This design was run with a modified .lib file in place of the original IHP SG13G2 PDK's. Gate delays, capacitances and power were changed (see the excerpt below), so these are not the results of the original IHP SG13G2. The PDK's .lef, .gds and wire RC files are unchanged.

$ cat src/rtl/multi_project_mux.sv
// multi_project_mux: Wishbone-controlled selector that hands a shared bank of
// IO pads to one of NUM_PROJ project slots. A switch isolates the pads for one
// cycle, holds every slot in reset for RST_HOLD cycles, then releases the
// chosen slot and routes its pad outputs.
module multi_project_mux #(
  parameter int          NUM_PROJ  = 4,
  parameter int          IO_W      = 33,
  parameter logic [31:0] BASE_ADDR = 32'h3000_0000,
  parameter int          RST_HOLD  = 8
) (
  input  logic                     wb_clk_i,
  input  logic                     wb_rst_i,
  input  logic                     wbs_cyc_i,
  input  logic                     wbs_stb_i,
  input  logic                     wbs_we_i,
  input  logic [3:0]               wbs_sel_i,
  input  logic [31:0]              wbs_adr_i,
  input  logic [31:0]              wbs_dat_i,
  output logic                     wbs_ack_o,
  output logic [31:0]              wbs_dat_o,
  input  logic [NUM_PROJ*IO_W-1:0] proj_do,
  input  logic [NUM_PROJ*IO_W-1:0] proj_oeb,
  output logic [IO_W-1:0]          io_out,
  output logic [IO_W-1:0]          io_oeb,
  output logic [NUM_PROJ-1:0]      proj_rst_n,
  output logic [31:0]              custom_settings,
  output logic                     irq
);

  // State encoding doubles as the STATUS[13:12] field.
  localparam logic [1:0] S_OFF     = 2'd0;
  localparam logic [1:0] S_ISOLATE = 2'd1;
  localparam logic [1:0] S_HOLD    = 2'd2;
  localparam logic [1:0] S_RUN     = 2'd3;

  localparam int                CNT_W    = (RST_HOLD > 1) ? $clog2(RST_HOLD) : 1;
  localparam logic [CNT_W-1:0]  CNT_LOAD = CNT_W'(RST_HOLD - 1);
  localparam logic [CNT_W-1:0]  CNT_ONE  = CNT_W'(1);
  localparam logic [7:0]        IDX_NONE = 8'hFF;

  localparam logic [31:0] ADDR_CTRL     = BASE_ADDR;
  localparam logic [31:0] ADDR_STATUS   = BASE_ADDR + 32'h4;
  localparam logic [31:0] ADDR_SETTINGS = BASE_ADDR + 32'h8;

  // Bus-side registers
  logic        r_ack;
  logic [31:0] r_dat;
  logic [31:0] r_settings;

  // Switch sequencer registers
  logic [1:0]       r_state;
  logic [7:0]       r_active;
  logic             r_pend;
  logic [7:0]       r_pend_idx;
  logic [CNT_W-1:0] r_cnt;
  logic             r_irq;

  // Decoded bus activity
  logic        w_access;
  logic        w_wr;
  logic        w_rd;
  logic        w_req;
  logic [7:0]  w_req_idx;
  logic [31:0] w_status;
  logic [31:0] w_rd_data;

  // A new access is one not already being acknowledged, so a held strobe
  // produces exactly one ack per transfer.
  assign w_access = wbs_cyc_i & wbs_stb_i & ~r_ack;
  assign w_wr     = w_access & wbs_we_i;
  assign w_rd     = w_access & ~wbs_we_i;
  assign w_req    = w_wr & (wbs_adr_i == ADDR_CTRL) & wbs_sel_i[0];

  // Out-of-range or disabled targets collapse to the "none" index so the
  // rest of the design only ever sees a valid slot or 0xFF.
  assign w_req_idx = (wbs_dat_i[31] && ({24'd0, wbs_dat_i[7:0]} < 32'(NUM_PROJ)))
                   ? wbs_dat_i[7:0] : IDX_NONE;

  assign w_status = {18'd0,
                     r_state,
                     1'b0,
                     (r_state == S_RUN),
                     r_pend,
                     ((r_state == S_ISOLATE) || (r_state == S_HOLD)),
                     r_active};

  // Read-data mux; CTRL is write-only and unmapped offsets read as zero.
  always_comb begin
    // NOTE: a default before the case keeps every path assigned, so no latch
    // is inferred for unlisted addresses.
    w_rd_data = '0;
    case (wbs_adr_i)
      ADDR_STATUS:   w_rd_data = w_status;
      ADDR_SETTINGS: w_rd_data = r_settings;
      default:       w_rd_data = '0;
    endcase
  end

  // Wishbone ack and read data, both valid only in the single ack cycle.
  always_ff @(posedge wb_clk_i) begin
    if (wb_rst_i) begin
      // NOTE: sequential state uses non-blocking assignments so every
      // register samples pre-edge values regardless of statement order.
      r_ack <= 1'b0;
      r_dat <= '0;
    end else begin
      r_ack <= w_access;
      r_dat <= w_rd ? w_rd_data : '0;
    end
  end

  // SETTINGS register with per-byte write enables.
  always_ff @(posedge wb_clk_i) begin
    if (wb_rst_i) begin
      r_settings <= '0;
    end else if (w_wr && (wbs_adr_i == ADDR_SETTINGS)) begin
      for (int b = 0; b < 4; b++) begin
        if (wbs_sel_i[b]) r_settings[b*8 +: 8] <= wbs_dat_i[b*8 +: 8];
      end
    end
  end

  // Switch sequencer: OFF/RUN -> ISOLATE -> HOLD (with reloads) -> RUN/OFF.
  always_ff @(posedge wb_clk_i) begin
    if (wb_rst_i) begin
      r_state    <= S_OFF;
      r_active   <= IDX_NONE;
      r_pend     <= 1'b0;
      r_pend_idx <= IDX_NONE;
      r_cnt      <= '0;
      r_irq      <= 1'b0;
    end else begin
      r_irq <= 1'b0;

      // Requests during a switch queue one deep; a later one overwrites.
      if (w_req && ((r_state == S_ISOLATE) || (r_state == S_HOLD))) begin
        r_pend     <= 1'b1;
        r_pend_idx <= w_req_idx;
      end

      case (r_state)
        S_OFF, S_RUN: begin
          if (w_req) begin
            r_state  <= S_ISOLATE;
            r_active <= w_req_idx;
          end
        end
        S_ISOLATE: begin
          r_cnt   <= CNT_LOAD;
          r_state <= S_HOLD;
        end
        S_HOLD: begin
          if (r_cnt != '0) begin
            r_cnt <= r_cnt - CNT_ONE;
          end else if (r_pend || w_req) begin
            // A request landing on the final hold cycle is adopted directly
            // rather than leaking into RUN/OFF as a stale pending bit.
            r_active <= w_req ? w_req_idx : r_pend_idx;
            r_pend   <= 1'b0;
            r_cnt    <= CNT_LOAD;
          end else begin
            r_state <= (r_active != IDX_NONE) ? S_RUN : S_OFF;
            r_irq   <= 1'b1;
          end
        end
        default: r_state <= S_OFF;
      endcase
    end
  end

  // Pad routing and slot resets; everything is isolated outside RUN.
  always_comb begin
    io_out     = '0;
    io_oeb     = '1;
    proj_rst_n = '0;
    if (r_state == S_RUN) begin
      for (int k = 0; k < NUM_PROJ; k++) begin
        if (r_active == 8'(k)) begin
          io_out        = proj_do[k*IO_W +: IO_W];
          io_oeb        = proj_oeb[k*IO_W +: IO_W];
          proj_rst_n[k] = 1'b1;
        end
      end
    end
  end

  assign wbs_ack_o       = r_ack;
  assign wbs_dat_o       = r_dat;
  assign custom_settings = r_settings;
  assign irq             = r_irq;

endmodule

$ cat config.mk
export PLATFORM = ihp-sg13g2
export DESIGN_NAME = multi_project_mux
export DESIGN_NICKNAME = d
export VERILOG_FILES = /design/src/rtl/multi_project_mux.sv
export SDC_FILE = /design/constraint.sdc
export NUM_CORES = 1
export LEC_CHECK = 0
export BUFFER_PORTS_ARGS = -buffer_cell sg13g2_buf_2
export CORE_MARGIN = 22
export CORE_UTILIZATION = 27
export CTS_CLUSTER_SIZE = 6
export DETAILED_ROUTE_END_ITERATION = 16
export LIB_FILES = /design/modified/sg13g2_stdcell_typ_1p20V_25C.lib
export PLACE_DENSITY = 0.52
export SLEW_MARGIN = 20
export SYNTH_ARGS = -nofsm -noshare
export SYNTH_HDL_FRONTEND = slang
export SYNTH_SLANG_ARGS = --single-unit
$ cat constraint.sdc
create_clock -name wb_clk_i -period 2.25 [get_ports wb_clk_i]
set_input_delay 0.5625 -clock wb_clk_i [delete_from_list [all_inputs] [get_ports wb_clk_i]]
set_output_delay 0.5625 -clock wb_clk_i [all_outputs]
set_load 0.05 [all_outputs]
$ cat ihp-sg13g2_excerpts/config.mk
# Excerpt of ihp-sg13g2/config.mk
# A value set with ?= is a default, which the design's own settings replace.
export DONT_USE_CELLS += \
sg13g2_lgcp_1 \
sg13g2_sighold \
sg13g2_slgcp_1 \
sg13g2_dfrbp_2
export MIN_ROUTING_LAYER    ?= Metal2
export MAX_ROUTING_LAYER    ?= Metal5
$ cat ihp-sg13g2_excerpts/tech.lef
# Excerpt of ihp-sg13g2/lef/sg13g2_tech.lef
LAYER Metal2
  TYPE ROUTING ;
  DIRECTION VERTICAL ;
  PITCH 0.48 ;
  WIDTH 0.20 ;
END Metal2
LAYER Metal3
  TYPE ROUTING ;
  DIRECTION HORIZONTAL ;
  PITCH 0.42 ;
  WIDTH 0.20 ;
END Metal3
LAYER Metal4
  TYPE ROUTING ;
  DIRECTION VERTICAL ;
  PITCH 0.48 ;
  WIDTH 0.20 ;
END Metal4
LAYER Metal5
  TYPE ROUTING ;
  DIRECTION HORIZONTAL ;
  PITCH 0.42 ;
  WIDTH 0.20 ;
END Metal5
# Excerpt of ihp-sg13g2/lef/sg13g2_stdcell.lef
SITE CoreSite
  CLASS CORE ;
  SIZE 0.48 BY 3.78 ;
END CoreSite
$ cat ihp-sg13g2_excerpts/setRC.tcl
# Excerpt of ihp-sg13g2/setRC.tcl
# kohm/um and pF/um, for estimates until the routed wires are extracted.
set_layer_rc -layer Metal2 -resistance 2.53519E-03 -capacitance 1.69121E-04
set_layer_rc -layer Metal3 -resistance 1.54329E-03 -capacitance 1.82832E-04
set_layer_rc -layer Metal4 -resistance 6.31424E-04 -capacitance 1.66454E-04
set_layer_rc -layer Metal5 -resistance 6.84051E-04 -capacitance 8.57431E-05
set_wire_rc -signal -resistance 2.07259E-03 -capacitance 1.73072E-04
set_wire_rc -clock -resistance 2.48603E-03 -capacitance 1.44812E-04
$ cat ihp-sg13g2_excerpts/modified/cells.lib
/* modified .lib (not the original values) */
/* Excerpt of the modified library that the flow read. Cells: for some kinds of gate, the type with
   the most instances after synthesis of run 1. It also covers part of the worst setup path after
   synthesis of run 1. Some of that path's arcs have their delay table, with only the index points
   near the path's slews and loads. The other tables are samples, cut to their first index points.
   Everything else is left out. */
/* /design/modified/sg13g2_stdcell_typ_1p20V_25C.lib (modified) */
library (sg13g2_stdcell_typ_1p20V_25C) {
  delay_model : table_lookup;
  capacitive_load_unit (1,pf);
  leakage_power_unit : "1pW";
  time_unit : "1ns";
  voltage_unit : "1V";
  nom_voltage : 1.2;
  power_lut_template (POWER_7x7ds1) {
    variable_1 : input_transition_time;
    variable_2 : total_output_net_capacitance;
  }
  lu_table_template (TIMING_DELAY_7x7ds1) {
    variable_1 : input_net_transition;
    variable_2 : total_output_net_capacitance;
  }
  power_lut_template (passive_POWER_7x1ds1) {
    variable_1 : input_transition_time;
  }
  cell (sg13g2_a21oi_1) {
    area : 9.072;
    cell_leakage_power : 112.187;
    pin (Y) {
      direction : "output";
      function : "!((A1*A2)+B1)";
      max_capacitance : 0.3;
      timing () {
        related_pin : "A1";
        timing_sense : negative_unate;
        timing_type : combinational;
        cell_rise (TIMING_DELAY_7x7ds1) {
          index_1 ("0.0186, 0.0966");
          index_2 ("0.039, 0.0648, 0.108");
          values ( \
            "0.228426, 0.354998, 0.566394", \
            "0.256376, 0.383157, 0.595049" \
          );
        }
      }
    }
    pin (A1) {
      direction : "input";
      capacitance : 0.00271253;
    }
    pin (A2) {
      direction : "input";
      capacitance : 0.00274454;
    }
    pin (B1) {
      direction : "input";
      capacitance : 0.00259046;
    }
  }
  cell (sg13g2_and2_1) {
    area : 9.072;
    cell_leakage_power : 121.097;
    pin (X) {
      direction : "output";
      function : "(A*B)";
      max_capacitance : 0.3;
      timing () {
        related_pin : "A";
        timing_sense : positive_unate;
        timing_type : combinational;
        cell_rise (TIMING_DELAY_7x7ds1) {
          index_1 ("0.174, 0.3294");
          index_2 ("0.001, 0.0234");
          values ( \
            "0.167455, 0.266273", \
            "0.209252, 0.312154" \
          );
        }
      }
    }
    pin (A) {
      direction : "input";
      capacitance : 0.0021866;
    }
    pin (B) {
      direction : "input";
      capacitance : 0.00218106;
    }
  }
  cell (sg13g2_buf_1) {
    area : 7.2576;
    cell_leakage_power : 133.484;
    pin (X) {
      direction : "output";
      function : "A";
      max_capacitance : 0.3;
      timing () {
        related_pin : "A";
        timing_sense : positive_unate;
        timing_type : combinational;
        cell_rise (TIMING_DELAY_7x7ds1) {
          index_1 ("0.0186, 0.0966, 0.174");
          index_2 ("0.001, 0.0234");
          values ( \
            "0.0760424, 0.176432", \
            "0.126951, 0.228319", \
            "0.158796, 0.261292" \
          );
        }
      }
    }
    pin (A) {
      direction : "input";
      capacitance : 0.00153911;
    }
  }
  cell (sg13g2_buf_2) {
    area : 9.072;
    pin (X) {
      direction : "output";
      function : "A";
      max_capacitance : 0.6;
      timing () {
        related_pin : "A";
        timing_sense : positive_unate;
        timing_type : combinational;
        cell_rise (TIMING_DELAY_7x7ds1) {
          index_1 ("0.0186, 0.0966");
          index_2 ("0.001, 0.0468, 0.078");
          values ( \
            "0.0857845, 0.193089, 0.26005", \
            "0.143068, 0.252026, 0.318913" \
          );
        }
      }
    }
    pin (A) {
      direction : "input";
      capacitance : 0.0017811;
    }
  }
  cell (sg13g2_dfrbpq_1) {
    area : 48.9888;
    cell_leakage_power : 530.937;
    pin (Q) {
      direction : "output";
      function : "IQ";
      max_capacitance : 0.3;
      timing () {
        related_pin : "CLK";
        timing_sense : non_unate;
        timing_type : rising_edge;
        cell_rise (TIMING_DELAY_7x7ds1) {
          index_1 ("0.0186, 0.0966, 0.174");
          index_2 ("0.001, 0.0234");
          values ( \
            "0.246973, 0.350058", \
            "0.306335, 0.410329", \
            "0.346892, 0.450695" \
          );
        }
      }
    }
    pin (CLK) {
      direction : "input";
      capacitance : 0.00238192;
      internal_power () {
        rise_power (passive_POWER_7x1ds1) {
          index_1 ("0.0186, 0.0966");
          values ( \
            "0.010384, 0.0100209" \
          );
        }
      }
    }
    pin (D) {
      direction : "input";
      capacitance : 0.00122087;
    }
    pin (RESET_B) {
      direction : "input";
      capacitance : 0.00437453;
    }
    ff (IQ,IQN) {
      clear : "RESET_B'";
      clocked_on : "CLK";
      next_state : "D";
    }
  }
  cell (sg13g2_inv_1) {
    area : 5.4432;
    cell_leakage_power : 93.2447;
    pin (Y) {
      direction : "output";
      function : "!(A)";
      max_capacitance : 0.3;
      timing () {
        related_pin : "A";
        timing_sense : negative_unate;
        timing_type : combinational;
        cell_rise (TIMING_DELAY_7x7ds1) {
          index_1 ("0.0186, 0.0966");
          index_2 ("0.001, 0.0234, 0.039");
          values ( \
            "0.0296132, 0.122252, 0.184517", \
            "0.0573601, 0.183426, 0.248172" \
          );
        }
      }
    }
    pin (A) {
      direction : "input";
      capacitance : 0.00220794;
    }
  }
  cell (sg13g2_mux4_1) {
    area : 38.1024;
    cell_leakage_power : 650.965;
    pin (X) {
      direction : "output";
      function : "(A0*(!S0*!S1))+(A1*(S0*!S1))+(A2*(!S0*S1))+(A3*(S0*S1))";
      max_capacitance : 0.3;
      timing () {
        related_pin : "A0";
        timing_sense : positive_unate;
        timing_type : combinational;
        cell_rise (TIMING_DELAY_7x7ds1) {
          index_1 ("0.0186, 0.0966");
          index_2 ("0.001, 0.0234, 0.039");
          values ( \
            "0.137493, 0.217175, 0.262142", \
            "0.170446, 0.250263, 0.295247" \
          );
        }
      }
    }
    pin (A0) {
      direction : "input";
      capacitance : 0.00225374;
    }
    pin (A1) {
      direction : "input";
      capacitance : 0.00223539;
    }
    pin (A2) {
      direction : "input";
      capacitance : 0.00225265;
    }
    pin (A3) {
      direction : "input";
      capacitance : 0.00230268;
    }
    pin (S0) {
      direction : "input";
      capacitance : 0.00668151;
    }
    pin (S1) {
      direction : "input";
      capacitance : 0.00406462;
    }
  }
  cell (sg13g2_nand2_1) {
    area : 7.2576;
    cell_leakage_power : 124.306;
    pin (Y) {
      direction : "output";
      function : "!(A*B)";
      max_capacitance : 0.3;
      timing () {
        related_pin : "A";
        timing_sense : negative_unate;
        timing_type : combinational;
        cell_rise (TIMING_DELAY_7x7ds1) {
          index_1 ("0.0186, 0.0966, 0.174");
          index_2 ("0.001, 0.0234, 0.039");
          values ( \
            "0.0270344, 0.103364, 0.154814", \
            "0.0520097, 0.15412, 0.207406", \
            "0.0644734, 0.194337, 0.253986" \
          );
        }
      }
      internal_power () {
        related_pin : "B";
        rise_power (POWER_7x7ds1) {
          index_1 ("0.0186, 0.0966");
          index_2 ("0.001, 0.0234, 0.039");
          values ( \
            "0.00285804, 0.00307421, 0.00303805", \
            "0.00263453, 0.00287476, 0.00288238" \
          );
        }
      }
    }
    pin (A) {
      direction : "input";
      capacitance : 0.00193357;
    }
    pin (B) {
      direction : "input";
      capacitance : 0.00199534;
    }
  }
  cell (sg13g2_nor2_1) {
    area : 7.2576;
    cell_leakage_power : 111.117;
    pin (Y) {
      direction : "output";
      function : "!(A+B)";
      max_capacitance : 0.3;
      timing () {
        related_pin : "A";
        timing_sense : negative_unate;
        timing_type : combinational;
        cell_rise (TIMING_DELAY_7x7ds1) {
          index_1 ("0.0186, 0.0966");
          index_2 ("0.001, 0.0234, 0.039");
          values ( \
            "0.0515959, 0.212688, 0.323116", \
            "0.080701, 0.250969, 0.361769" \
          );
        }
      }
    }
    pin (A) {
      direction : "input";
      capacitance : 0.00231092;
    }
    pin (B) {
      direction : "input";
      capacitance : 0.00221849;
    }
  }
  cell (sg13g2_o21ai_1) {
    area : 9.072;
    cell_leakage_power : 124.107;
    pin (Y) {
      direction : "output";
      function : "!((A1+A2)*B1)";
      max_capacitance : 0.3;
      timing () {
        related_pin : "A1";
        timing_sense : negative_unate;
        timing_type : combinational;
        cell_rise (TIMING_DELAY_7x7ds1) {
          index_1 ("0.0186, 0.0966, 0.174");
          index_2 ("0.001, 0.0234, 0.039");
          values ( \
            "0.0735256, 0.24599, 0.364082", \
            "0.104883, 0.281635, 0.400039", \
            "0.125272, 0.312142, 0.430979" \
          );
        }
      }
      internal_power () {
        related_pin : "B1";
        rise_power (POWER_7x7ds1) {
          index_1 ("0.0186, 0.0966");
          index_2 ("0.001, 0.0234, 0.039");
          values ( \
            "0.00160531, 0.00209212, 0.00208489", \
            "0.00145993, 0.00186839, 0.00190533" \
          );
        }
      }
    }
    pin (A1) {
      direction : "input";
      capacitance : 0.00330412;
    }
    pin (A2) {
      direction : "input";
      capacitance : 0.00327379;
    }
    pin (B1) {
      direction : "input";
      capacitance : 0.00314544;
    }
  }
  cell (sg13g2_or2_1) {
    area : 9.072;
    cell_leakage_power : 111.448;
    pin (X) {
      direction : "output";
      function : "(A+B)";
      max_capacitance : 0.3;
      timing () {
        related_pin : "A";
        timing_sense : positive_unate;
        timing_type : combinational;
        cell_rise (TIMING_DELAY_7x7ds1) {
          index_1 ("0.0186, 0.0966");
          index_2 ("0.001, 0.0234, 0.039");
          values ( \
            "0.0715857, 0.155373, 0.210533", \
            "0.118784, 0.203236, 0.258463" \
          );
        }
      }
    }
    pin (A) {
      direction : "input";
      capacitance : 0.00175281;
    }
    pin (B) {
      direction : "input";
      capacitance : 0.00163096;
    }
  }
  cell (sg13g2_tiehi) {
    area : 7.2576;
    cell_leakage_power : 66.1954;
    pin (L_HI) {
      direction : "output";
      function : "1";
    }
  }
}
(results with the modified .lib)
# Word level (Yosys, flattened, before mapping)
# Index checks and enable logic that the tools add are counted.
# classes
addsub	1
n_mul	0
div_mod_pow	0
magnitude_cmp	1
n_eq_ne	15
shifts	0
mux	35
n_bitwise	10
reduce_logical	20
# ops
operator	n
$mux W33	10
$eq A32 B30 Y1 const B	3
$pmux W32 S2	1
$mux W8	5
$eq A8 B2 Y1 const B	2
$pmux W8 S2	1
$reduce_and A2 Y1	5
$mux W1	9
$eq A8 B1 Y1 const B	1
$logic_not A8 Y1	1
$lt A8 B3 Y1 const B	1
$mux W2	4
$ne A8 B8 Y1 const B	1
$and A1 B1 Y1	6
$mux W3	2
$ne A2 B2 Y1 const B	3
$pmux W2 S3	1
$pmux W3 S2	1
$eq A2 B2 Y1 const B	2
$mux W4	1
$not A1 Y1	4
$reduce_and A4 Y1	1
$reduce_bool A2 Y1	2
$reduce_or A2 Y1	2
other kinds (10)	13
# word_totals
regBits	88
latchBits	0
ramBits	0
rom_bits	0
in_bits	337
out_inout_bits	136
elab_cells	94
mem_count	0

# Longest topological paths before layout
# Gate-level depths: netlist of run 1.
# logic_depth
ltp_word	10
depth_mapped	9
ltp_nobuf	6

# Worst setup path after synthesis of run 1
# Ideal clock, no wire load.
# synth_timing
path_kind	register to output
from	reg r_active[0]
to	out io_out[17]
arrival_ps	1535
required_ps	1688
setup_slack_ps	153
stages_incl_launch_ff	8
path_buffers	4
path_cell_list	dfrbpq_1 buf_1 buf_2 and2_1 buf_2 buf_2 a22oi_1 a21oi_1
# synth_between
elab_chain_cells	6
word_cells_on_any_way	9
classes_between	eq/ne: 3; mux: 5; reduce/logical: 1
# synth_rtl
item	line	rtl
from (decl)	52	logic [7:0] r_active;
from (signal assigned)	145	r_active <= w_req_idx;
from (signal assigned)	158	r_active <= w_req ? w_req_idx : r_pend_idx;
$logic_not A8 Y1	178	if (r_active == 8'(k)) begin
$mux W33 (3 in series)	178	
$mux W33 (*)	178	
$mux W33 (*)	176	if (r_state == S_RUN) begin
to (decl)	23	output logic [IO_W-1:0] io_out,
# Every way passes the cells marked *; elsewhere a longest branch is shown, timed or not.

# Worst setup path after layout of run 1
# layout_timing
from	reg r_active[7]
to	out io_oeb[7]
# layout_between
elab_chain_cells	6
word_cells_on_any_way	9
classes_between	eq/ne: 3; mux: 5; reduce/logical: 1
# layout_rtl
item	line	rtl
$logic_not A8 Y1	178	
$mux W33 (3 in series)	178	
$mux W33 (*)	178	
$mux W33 (*)	176	
to (decl)	24	output logic [IO_W-1:0] io_oeb,
# Marked as above.

# The excerpt's cells in the synthesized netlist of run 1
# synth_cell_usage
cell	n	total_area_um2
nand2_1	109	791.1
dfrbpq_1	78	3821.1
o21ai_1	76	689.5
a21oi_1	64	580.6
nor2_1	59	428.2
buf_1	52	377.4
and2_1	39	353.8
buf_2	18	163.3
mux4_1	15	571.5
inv_1	10	54.4
or2_1	2	18.1
tiehi	1	7.3
other types (19)	181	1979.6
total	704	9836.0

# Slew, load and delay along the worst setup path after synthesis of run 1
# Ideal clock, no wire load.
# synth_path_start
path_kind	register to output
launch_clock_arrival_ns	0.0000
# synth_arcs
cell	arc	edges	input_transition_ns	fanout	load_cap_pF	cell_delay_ns
dfrbpq_1	CLK -> Q	rise -> rise	0.0000	1	0.0016	0.2354
buf_1	A -> X	rise -> rise	0.0305	5	0.0103	0.1255
buf_2	A -> X	rise -> rise	0.0795	10	0.0617	0.2710
and2_1	A -> X	rise -> rise	0.2056	1	0.0018	0.1796
buf_2	A -> X	rise -> rise	0.0404	9	0.0247	0.1575
buf_2	A -> X	rise -> rise	0.0942	10	0.0286	0.2069
a22oi_1	B1 -> Y	rise -> fall	0.1075	1	0.0027	0.0642
a21oi_1	A1 -> Y	fall -> rise	0.0530	1	0.0500	0.2948
# synth_path_end
arrival_ns	1.5348
required_ns	1.6875
setup_slack_ns	0.1527

(results with the modified .lib)
==> tab_implementation.tex, run 1 <==
\begin{tabular}{lr}
\hline
Metric & Value \\
\hline
\multicolumn{2}{l}{\textbf{Run status}} \\
Result of the run & finished, violations left \\
Violated checks & fanout limit, setup timing \\
\multicolumn{2}{l}{\textbf{Synth}} \\
Biggest area contributors in the synthesized netlist & dfrbpq\_1 39\%, nand2\_1 8.0\%, o21ai\_1 7.0\%, a21oi\_1 5.9\%, mux4\_1 5.8\% \\
Share of Yosys cell area claimed by the top area cell type & 38.8\% \\
Mapped Area & 0.00984 mm2 \\
Synthesized instance count & 704 \\
Biggest area consumer among synthesized cells & dfrbpq\_1 \\
Post-Synthesis Mean Instance Area & 14.0 um2 \\
Most instantiated flip-flop cell in the synthesis netlist & dfrbpq\_1 \\
Most frequently used cell type in the post-synthesis netlist & nand2\_1 \\
Number of distinct library cells after synthesis & 31 \\
Ys Warns & 1 \\
Register area share after synthesis & 38.8\% \\
Number of synthesized register bits & 78 \\
Leading post-synthesis cells by instance count & 109 x nand2\_1, 78 x dfrbpq\_1, 76 x o21ai\_1 \\
\multicolumn{2}{l}{\textbf{Hold path}} \\
Type of the tightest min-delay check & in -> reg \\
\multicolumn{2}{l}{\textbf{Power and ir drop}} \\
Sw Share & 12.1\% \\
Net switching power figure & 0.470 mW \\
Clock network fraction of total power & 47.2\% \\
Pwr Total & 3.89 mW \\
Internal Dissipation & 3.42 mW \\
Power per unit of standard cell area & 220 mW/mm2 \\
Part of the total power dissipated in sequential elements & 44.8\% \\
Share of power burned in combinational logic & 8.0\% \\
IR drop worst, VDD & 6810 uV \\
LEAKAGE & 1480 nW \\
\multicolumn{2}{l}{\textbf{STA}} \\
Worst-case hold slack & 0.368 ns \\
Worst Slack Setup Final & -0.0677 ns \\
Min cycle time layout & 2.32 ns \\
Pin slew with the least headroom to its limit & 0.342 ns \\
Setup TNS & -0.805 ns \\
Final-report max-slew violation count & 0 \\
Pins over their fanout limit & 1 \\
Final Hold Vio Count & 0 \\
Unrepaired setup endpoints after global routing & true \\
Setup Viol. Count Final & 28 \\
FMAX & 431 MHz \\
Final critical-path share of the clock period & 103\% \\
Worst Clk Skew & 0.00815 ns \\
Max\_slew headroom & 86.3\% \\
\multicolumn{2}{l}{\textbf{Drt}} \\
Number of routed nets with antenna violations & 0 \\
Number of design rule violations left after detail routing & 0 \\
Post-detailed-routing wire length & 43.8 mm \\
Detail-routed via count per cell & 5.33 \\
Count of routing violations after the opening detailed-route iteration & 363 \\
Number of detailed-routing iterations run before antenna repair & 4 \\
Total vias in the final route & 7,074 \\
Routed len/inst & 33.0 um \\
\multicolumn{2}{l}{\textbf{Critical path}} \\
CP Data Arrival Time & 1.76 ns \\
CP endpoint kind & primary output \\
Worst Setup Path Type & reg -> out \\
Critical Path Fanout Max & 7 \\
Category of the worst setup path launch point & flip-flop \\
CP required & 1.69 ns \\
\multicolumn{2}{l}{\textbf{Finish}} \\
Layout area overhead & 79.4\% \\
Diodes inserted & 0 \\
Summed area of non-filler cells in the final layout & 0.0177 mm2 \\
Share of cells above drive strength 1 & 45.4\% \\
Util after Layout & 49.0\% \\
Fill cell count & 2,177 \\
Net count, final & 1,663 \\
Non-filler instance count after layout & 1,326 \\
\multicolumn{2}{l}{\textbf{Clocking}} \\
Number of buffers created by CTS & 17 \\
Worst skew pair latency & 0.41 ns \\
Buffer levels on the longest clock path & 2 \\
Clock tree sinks & 78 \\
Hold buffer count at cts & 0 \\
H-tree Lvls & 4 \\
CTS root buffer & buf\_8 \\
Clock transition at the register clock pins on the worst setup and hold paths after CTS & 0.04 ns \\
CTS tree & done \\
\multicolumn{2}{l}{\textbf{Global route}} \\
Global-route wire length before repair & 59.6 mm \\
Pin count of the biggest net entering global routing & 17 \\
Number of global-route vias before repair & 7,216 \\
Total routing resource utilization after global routing & 9.98\% \\
Antenna violations before repair & 0 \\
Global-route congestion overflow total & 0 \\
\multicolumn{2}{l}{\textbf{Floorplan}} \\
Starting utilization of the core area & 27.3\% \\
Die X-Extent & 235 um \\
Tap Count & 0 \\
Row count & 50 \\
Vert. Die Dim & 235 um \\
Die outline area & 0.0552 mm2 \\
IO Pins & 473 \\
Placeable Area & 0.0360 mm2 \\
\multicolumn{2}{l}{\textbf{Placement}} \\
Post-Place Cells & 1,290 \\
Placed wire-length estimate after detailed placement & 37.9 mm \\
Setup Slack @ Placement & -0.229 ns \\
Weighted congestion reported at the end of routability-driven placement & 0.662 \\
Standard cell area after detailed placement & 0.0149 mm2 \\
Input/output buffers & 472 \\
\multicolumn{2}{l}{\textbf{Flow run}} \\
Number of maximum-capacitance violations & 0 \\
\hline
\end{tabular}
-- cell usage in the layout (no fill, tap or decap), types with 3 or more instances in the layout --
cell type / n
a21oi_2: 17
buf_2: 428
dfrbpq_2: 4
nor4_2: 4
nor2_2: 5
a21oi_1: 47
mux2_1: 7
dfrbpq_1: 74
mux4_1: 15
buf_16: 21
inv_1: 9
nand3_1: 42
nor3_1: 8
a22oi_1: 45
tiehi: 78
nor2_1: 54
nand4_1: 4
buf_4: 19
buf_1: 55
o21ai_1: 76
buf_8: 95
nor4_1: 9
nand2_1: 108
nor2b_1: 3
and4_1: 4
nand2b_1: 42
and2_1: 38
-- critical path, stage by stage (launching register included) --
cell and delay (ns):
dfrbpq_2 0.32, buf_1 0.14, or2_2 0.28, buf_8 0.19, nor2_1 0.11, o21ai_1 0.13
buf_8 0.18
-- sequential cells by signal (all words and copies together), names as in the netlist, 2 cells and up --
register	cells
r_state	2
r_cnt	3
custom_settings	32
r_active	3
r_pend_idx	3
wbs_dat_o	32
-- worst paths after layout --
check / startpoint / endpoint / slack [ns] / depth (start not counted)
worst max register to register: wbs_ack_o$_SDFF_PP0_ / custom_settings[22]$_SDFFE_PP0P_ / 0.53 / 6
worst min register to register: custom_settings[2]$_SDFFE_PP0P_ / custom_settings[2]$_SDFFE_PP0P_ / 0.44 / 2
worst min-delay path: wbs_dat_i[28] / custom_settings[28]$_SDFFE_PP0P_ / 0.37 / 3
worst max-delay path: r_active[7]$_SDFFE_PP1P_ / io_oeb[7] / -0.07 / 6
-- per-layer routing --
layer	vias to the layer above	global-route usage [%]	wire, um	part of all wire (%)
Metal1	3695	-	-	-
Metal2	3251	24.4	22800	52
Metal3	128	16.3	20100	46
Metal4	0	0.0958	896	2.0
Metal5	-	0	0	0
-- power by group through the flow --
stage / clock (mW) / combinational [mW] / sequential [mW]
after detailed placement: 0 / 0.306 / 1.77
after CTS: 1.87 / 0.307 / 1.74
after global routing: 1.93 / 0.333 / 1.74
after global placement: 0 / 0.301 / 1.77
after floorplan: 0 / 0.0546 / 1.77
final: 1.83 / 0.312 / 1.74
-- logic make-up (layout without fill, tap and decap cells) --
family | Yosys count | in the layout | share of synthesized area [%]
compound gates | 188 | 188 | 18.3
other cells | 1 | 78 | 0.0738
simple gates | 332 | 332 | 28.7
mux | 22 | 22 | 7.10
flops | 78 | 78 | 38.8
buf+inv | 83 | 628 | 6.99
-- cell type report --
class / count / area (um2) / area share, %
clock buffer: 19 / 778 / 4.41
inverter: 10 / 56.2 / 0.319
tie: 78 / 566 / 3.21
sequential: 78 / 3830 / 21.7
multi-input combinational: 542 / 5450 / 30.9
timing repair buffer: 599 / 6970 / 39.5
-- repair_timing --
action | 4_1_cts | 5_1_grt
setup endpoints to repair | 69 | 70
gates resized for setup | 179 | 98
pin swaps | 7 | 53
hold endpoints to repair | 0 | 0
setup buffers | 5 | 13
Power figures use the tool's default switching activity.
==> run 2: changes to the inputs <==
--- a/config.mk
+++ b/config.mk
@@ -9,3 +9,3 @@
 export CORE_MARGIN = 22
-export CORE_UTILIZATION = 27
+export CORE_UTILIZATION = 43
 export CTS_CLUSTER_SIZE = 6
@@ -13,3 +13,3 @@
 export LIB_FILES = /design/modified/sg13g2_stdcell_typ_1p20V_25C.lib
-export PLACE_DENSITY = 0.52
+export PLACE_DENSITY = 0.79
 export SLEW_MARGIN = 20
--- a/constraint.sdc
+++ b/constraint.sdc
@@ -3,2 +3,2 @@
 set_output_delay 0.5625 -clock wb_clk_i [all_outputs]
-set_load 0.05 [all_outputs]
+set_load 0.1 [all_outputs]
(results with the modified .lib)
==> tab_implementation.tex, run 2 (synthesis gave the netlist of run 1 again) <==
\begin{tabular}{lr}
\hline
Metric & Value \\
\hline
\multicolumn{2}{l}{\textbf{Drt}} \\
Metal4 wire len & 5.70 mm \\
Total vias in the final route & 8,353 \\
Number of detailed-routing iterations run before antenna repair & 5 \\
Routed length on Metal3 & 20.3 mm \\
Routed len/inst & 38.7 um \\
Number of design rule violations left after detail routing & 0 \\
Detail-routed via count per cell & 6.34 \\
Post-detailed-routing wire length & 50.9 mm \\
Number of routed nets with antenna violations & 0 \\
Detailed-routing wirelength on Metal2 & 24.4 mm \\
Count of routing violations after the opening detailed-route iteration & 1,016 \\
\multicolumn{2}{l}{\textbf{Critical path}} \\
R2R setup slack & 0.38 ns \\
Worst Setup Path Type & reg -> out \\
CP required & 1.69 ns \\
Count of cells along the worst register-to-register path & 8 \\
Critical register-to-register path startpoint & r\_state[0]\$\_SDFFE\_PP0P\_ \\
CP Data Arrival Time & 1.93 ns \\
CP endpoint kind & primary output \\
R2r endpoint & r\_pend\_idx[1]\$\_SDFFE\_PP1P\_ \\
Critical Path Fanout Max & 8 \\
Category of the worst setup path launch point & flip-flop \\
\multicolumn{2}{l}{\textbf{Floorplan}} \\
Row count & 39 \\
Starting utilization of the core area & 44.3\% \\
Vert. Die Dim & 195 um \\
Die outline area & 0.0381 mm2 \\
Placeable Area & 0.0222 mm2 \\
Tap Count & 0 \\
Die X-Extent & 195 um \\
IO Pins & 473 \\
\multicolumn{2}{l}{\textbf{STA}} \\
FMAX & 402 MHz \\
Worst-case hold slack & 0.379 ns \\
Pin slew with the least headroom to its limit & 0.420 ns \\
Worst Clk Skew & 0.00516 ns \\
Worst Slack Setup Final & -0.240 ns \\
Min cycle time layout & 2.49 ns \\
Max\_slew headroom & 83.3\% \\
Final critical-path share of the clock period & 111\% \\
Setup Viol. Count Final & 52 \\
Final-report max-slew violation count & 0 \\
Final Hold Vio Count & 0 \\
Pins over their fanout limit & 1 \\
Unrepaired setup endpoints after global routing & true \\
Setup TNS & -4.26 ns \\
\multicolumn{2}{l}{\textbf{Placement}} \\
Setup Slack @ Placement & -0.105 ns \\
Weighted congestion reported at the end of routability-driven placement & 0.746 \\
Placed wire-length estimate after detailed placement & 37.7 mm \\
Post-Place Cells & 1,287 \\
Input/output buffers & 472 \\
\multicolumn{2}{l}{\textbf{Hold path}} \\
Cell depth of the worst hold path & 3 \\
End point of the worst hold path & custom\_settings[19]\$\_SDFFE\_PP0P\_ \\
Source of the worst hold timing path & wbs\_dat\_i[19] \\
Type of the tightest min-delay check & in -> reg \\
\multicolumn{2}{l}{\textbf{Global route}} \\
Number of global-route vias before repair & 7,365 \\
Global-route congestion overflow total & 0 \\
Total routing resource utilization after global routing & 15.3\% \\
Global-route wire length before repair & 62.9 mm \\
Pin count of the biggest net entering global routing & 17 \\
Antenna violations before repair & 0 \\
\multicolumn{2}{l}{\textbf{Power and ir drop}} \\
Clock network fraction of total power & 46.8\% \\
Share of power burned in combinational logic & 8.4\% \\
Internal Dissipation & 3.42 mW \\
Part of the total power dissipated in sequential elements & 44.8\% \\
Pwr Total & 3.89 mW \\
IR drop worst, VDD & 8230 uV \\
Power per unit of standard cell area & 216 mW/mm2 \\
LEAKAGE & 551 nW \\
Sw Share & 12.2\% \\
Net switching power figure & 0.474 mW \\
\multicolumn{2}{l}{\textbf{Clocking}} \\
Worst skew pair latency & 0.40 ns \\
H-tree Lvls & 4 \\
CTS tree & done \\
CTS root buffer & buf\_8 \\
Clock transition at the register clock pins on the worst setup and hold paths after CTS & 0.04 ns \\
Number of buffers created by CTS & 17 \\
Hold buffer count at cts & 0 \\
Clock tree sinks & 78 \\
Buffer levels on the longest clock path & 2 \\
\multicolumn{2}{l}{\textbf{Finish}} \\
Seq. cell area & 0.00383 mm2 \\
Leading cell types in the layout, fill and taps excluded & 431 x buf\_2, 107 x nand2\_1, 83 x buf\_8 \\
Most common library cell in the layout ignoring fill and taps & buf\_2 \\
Multi-input logic area & 0.00547 mm2 \\
Net count, final & 1,654 \\
Non-filler instance count after layout & 1,317 \\
Fill cell count & 829 \\
Layout area overhead & 82.9\% \\
Share of cells above drive strength 1 & 46.2\% \\
Diodes inserted & 0 \\
\multicolumn{2}{l}{\textbf{Flow run}} \\
Number of maximum-capacitance violations & 0 \\
\multicolumn{2}{l}{\textbf{Run status}} \\
Violated checks & fanout limit, setup timing \\
Result of the run & finished, violations left \\
\hline
\end{tabular}
## run 2: cell types whose count changed in the layout (fill, tap and decap cells not counted), moves of 3 or more
| cell | delta |
|---|---|
| and2_1 | -9 |
| and2_2 | +9 |
| buf_1 | -8 |
| buf_16 | +17 |
| buf_2 | +3 |
| buf_4 | -9 |
| buf_8 | -12 |
## run 2: worst max-delay path: stages, from the launching register on
cell      delay, ns
dfrbpq_2       0.38
buf_8          0.19
buf_2          0.17
nand2_1        0.15
nand3_1        0.11
o21ai_1        0.09
o21ai_1        0.18
buf_8          0.24
## run 2: final cells by class
cell class | instances | share of cell area [%]
multi-input combinational | 542 | 30.4
inverter | 10 | 0.313
clock buffer | 19 | 4.33
tie | 78 | 3.15
sequential | 78 | 21.3
timing repair buffer | 590 | 40.6
## run 2: per-layer routing
layer,part of all wire (%),vias to the layer above,global-route usage (%)
Metal3,40,681,22.8
Metal2,48,3926,38.3
Metal4,11,61,1.62
Metal1,-,3685,-
Metal5,1.0,-,0.217
## run 2: worst max-delay path by stage
stage               cells after the start                      from                              end  slack [ns]
finish                                  7  r_active[1]$_SDFFE_PP1P_                       io_oeb[10]       -0.24
detailed placement                      8              wbs_adr_i[7]  custom_settings[2]$_SDFFE_PP0P_       -0.10
CTS                                     8  r_active[1]$_SDFFE_PP1P_                        io_oeb[8]       -0.13
global placement                        8              wbs_adr_i[7]  custom_settings[6]$_SDFFE_PP0P_       -0.03
global route                            7  r_active[1]$_SDFFE_PP1P_                       io_oeb[10]       -0.32
floorplan                               7  r_active[1]$_SDFFE_PP1P_                       io_oeb[15]      -0.004
## run 2: metrics by stage
stage	instance area, um2	util (%)
2_1_floorplan	10600	-
4_1_cts	17200	77.5
3_5_place_dp	15000	67.3
5_1_grt	18000	81.0
6_report	18000	81.0
3_3_place_gp	15000	67.3
## run 2: power by group through the flow
stage	clock network (mW)	registers [mW]	logic [mW]
after floorplan	0	1.77	0.0546
after global placement	0	1.77	0.294
after detailed placement	0	1.77	0.302
after CTS	1.83	1.74	0.303
after global routing	1.89	1.74	0.344
final	1.82	1.74	0.328
## run 2: timing repair
action / 4_1_cts / 5_1_grt
pin swaps: 11 / 50
endpoints found under the setup margin: 69 / 68
resized for setup: 206 / 69
setup buffers: 7 / 6
==> run 3: changes to the inputs <==
SETUP_SLACK_MARGIN = 0.05   (was default)
(results with the modified .lib)
==> tab_implementation.tex, run 3 (synthesis gave the netlist of run 1 again) <==
\begin{tabular}{lr}
\hline
Metric & Value \\
\hline
\multicolumn{2}{l}{\textbf{Floorplan}} \\
Row count & 39 \\
Starting utilization of the core area & 44.3\% \\
Placeable Area & 0.0222 mm2 \\
Tap Count & 0 \\
Vert. Die Dim & 195 um \\
IO Pins & 473 \\
Die X-Extent & 195 um \\
Die outline area & 0.0381 mm2 \\
\multicolumn{2}{l}{\textbf{Clocking}} \\
Clock transition at the register clock pins on the worst setup and hold paths after CTS & 0.04 ns \\
Hold buffer count at cts & 0 \\
H-tree Lvls & 4 \\
Number of buffers created by CTS & 17 \\
Clock tree sinks & 78 \\
Worst skew pair latency & 0.40 ns \\
CTS tree & done \\
CTS root buffer & buf\_8 \\
Buffer levels on the longest clock path & 2 \\
\multicolumn{2}{l}{\textbf{Placement}} \\
Placed wire-length estimate after detailed placement & 37.6 mm \\
Weighted congestion reported at the end of routability-driven placement & 0.735 \\
Input/output buffers & 472 \\
\multicolumn{2}{l}{\textbf{Critical path}} \\
CP Data Arrival Time & 1.98 ns \\
CP required & 1.69 ns \\
Worst Setup Path Type & reg -> out \\
Category of the worst setup path launch point & flip-flop \\
CP endpoint kind & primary output \\
Critical Path Fanout Max & 7 \\
\multicolumn{2}{l}{\textbf{Finish}} \\
Diodes inserted & 0 \\
Leading cell types in the layout, fill and taps excluded & 420 x buf\_2, 106 x nand2\_1, 83 x buf\_8 \\
Most common library cell in the layout ignoring fill and taps & buf\_2 \\
Net count, final & 1,673 \\
Layout area overhead & 88.1\% \\
Share of cells above drive strength 1 & 46.9\% \\
\multicolumn{2}{l}{\textbf{Drt}} \\
Total vias in the final route & 8,750 \\
Number of detailed-routing iterations run before antenna repair & 5 \\
Routed len/inst & 40.7 um \\
Number of design rule violations left after detail routing & 0 \\
Detail-routed via count per cell & 6.55 \\
Count of routing violations after the opening detailed-route iteration & 1,020 \\
Number of routed nets with antenna violations & 0 \\
Post-detailed-routing wire length & 54.4 mm \\
\multicolumn{2}{l}{\textbf{STA}} \\
Final critical-path share of the clock period & 113\% \\
Max\_slew headroom & 85.0\% \\
Final Hold Vio Count & 0 \\
Pins over their fanout limit & 1 \\
Min cycle time layout & 2.55 ns \\
Worst Slack Setup Final & -0.296 ns \\
FMAX & 393 MHz \\
Unrepaired setup endpoints after global routing & true \\
Setup Viol. Count Final & 68 \\
Worst Clk Skew & 0.00444 ns \\
Final-report max-slew violation count & 0 \\
Worst-case hold slack & 0.381 ns \\
Pin slew with the least headroom to its limit & 0.377 ns \\
\multicolumn{2}{l}{\textbf{Global route}} \\
Global-route wire length before repair & 66.6 mm \\
Global-route congestion overflow total & 0 \\
Pin count of the biggest net entering global routing & 17 \\
Antenna violations before repair & 0 \\
Number of global-route vias before repair & 7,636 \\
Total routing resource utilization after global routing & 16.2\% \\
\multicolumn{2}{l}{\textbf{Flow run}} \\
Number of maximum-capacitance violations & 0 \\
\multicolumn{2}{l}{\textbf{Hold path}} \\
Type of the tightest min-delay check & in -> reg \\
\multicolumn{2}{l}{\textbf{Power and ir drop}} \\
Power per unit of standard cell area & 212 mW/mm2 \\
LEAKAGE & 540 nW \\
IR drop worst, VDD & 9250 uV \\
Pwr Total & 3.93 mW \\
\multicolumn{2}{l}{\textbf{Run status}} \\
Violated checks & fanout limit, setup timing \\
Result of the run & finished, violations left \\
\hline
\end{tabular}
==> run 3: cell types whose count changed in the layout (fill, tap and decap cells not counted), moves of 3 or more <==
cell    previous run  this run
nor2_2             5        21
buf_4             10        13
nor2_1            54        38
buf_16            38        46
buf_1             47        66
buf_2            431       420
==> run 3: repair_timing <==
item / CTS / global route
resized for setup: 230 / 80
endpoints found under the setup margin: 70 / 70
pin swaps: 8 / 49
setup buffers: 11 / 17
endpoints found under the hold margin: 0 / 0
==> run 3: power breakdown <==
group	total, mW	switching [mW]	internal (mW)
clock network	1.85	0.396	1.45
registers	1.74	0.000266	1.74
logic	0.340	0.114	0.225
total	3.93	0.510	3.42
==> run 3: per-stage QoR <==
step	setup slack (ns)	instances	util, %	instance area (um2)	setup TNS [ns]
6_report	-0.296	1336	83.3	18500	-8.69
5_1_grt	-0.344	1336	83.3	18500	-14.25
4_1_cts	-0.115	1323	79.5	17700	-2.85
3_5_place_dp	-0.121	1294	67.5	15000	-3.41
3_3_place_gp	-0.0396	1294	67.5	15000	-0.285
2_1_floorplan	-0.0127	781	-	10800	-0.0564
==> run 3: path summary, 6_finish.rpt <==
check	slack [ns]	cells past startpoint	start	endpoint
max	-0.30	8	r_active[0]$_SDFFE_PP1P_	io_oeb[12]
max reg2reg	0.35	5	wbs_ack_o$_SDFF_PP0_	custom_settings[7]$_SDFFE_PP0P_
min reg2reg	0.44	2	custom_settings[30]$_SDFFE_PP0P_	custom_settings[30]$_SDFFE_PP0P_
min	0.38	3	wbs_dat_i[25]	custom_settings[25]$_SDFFE_PP0P_
==> run 3: layout make-up <==
type / instances / area, um2
inverters: 10 / 54.4
repair buffers: 609 / 7740
multi-input cells: 542 / 5530
flip-flops and latches: 78 / 3830
fillers: 750 / 3720
tie cells: 78 / 566
clock buffers: 19 / 778
==> run 3: critical path: stages, from the launching register on <==
cell and delay (ns):
dfrbpq_2 0.36, nor2_2 0.15, buf_8 0.18, buf_1 0.13
buf_1 0.12, nand3_1 0.13, o21ai_1 0.12, o21ai_1 0.16
buf_8 0.22
==> run 3: layer usage <==
metal | vias to the layer above | wire (um) | share of wire (%) | GRT usage [%]
Metal1 | 3710 | - | - | -
Metal2 | 4132 | 25200 | 46 | 40.0
Metal3 | 846 | 21600 | 40 | 24.2
Metal4 | 62 | 6850 | 13 | 1.96
Metal5 | - | 770 | 1.4 | 0.616
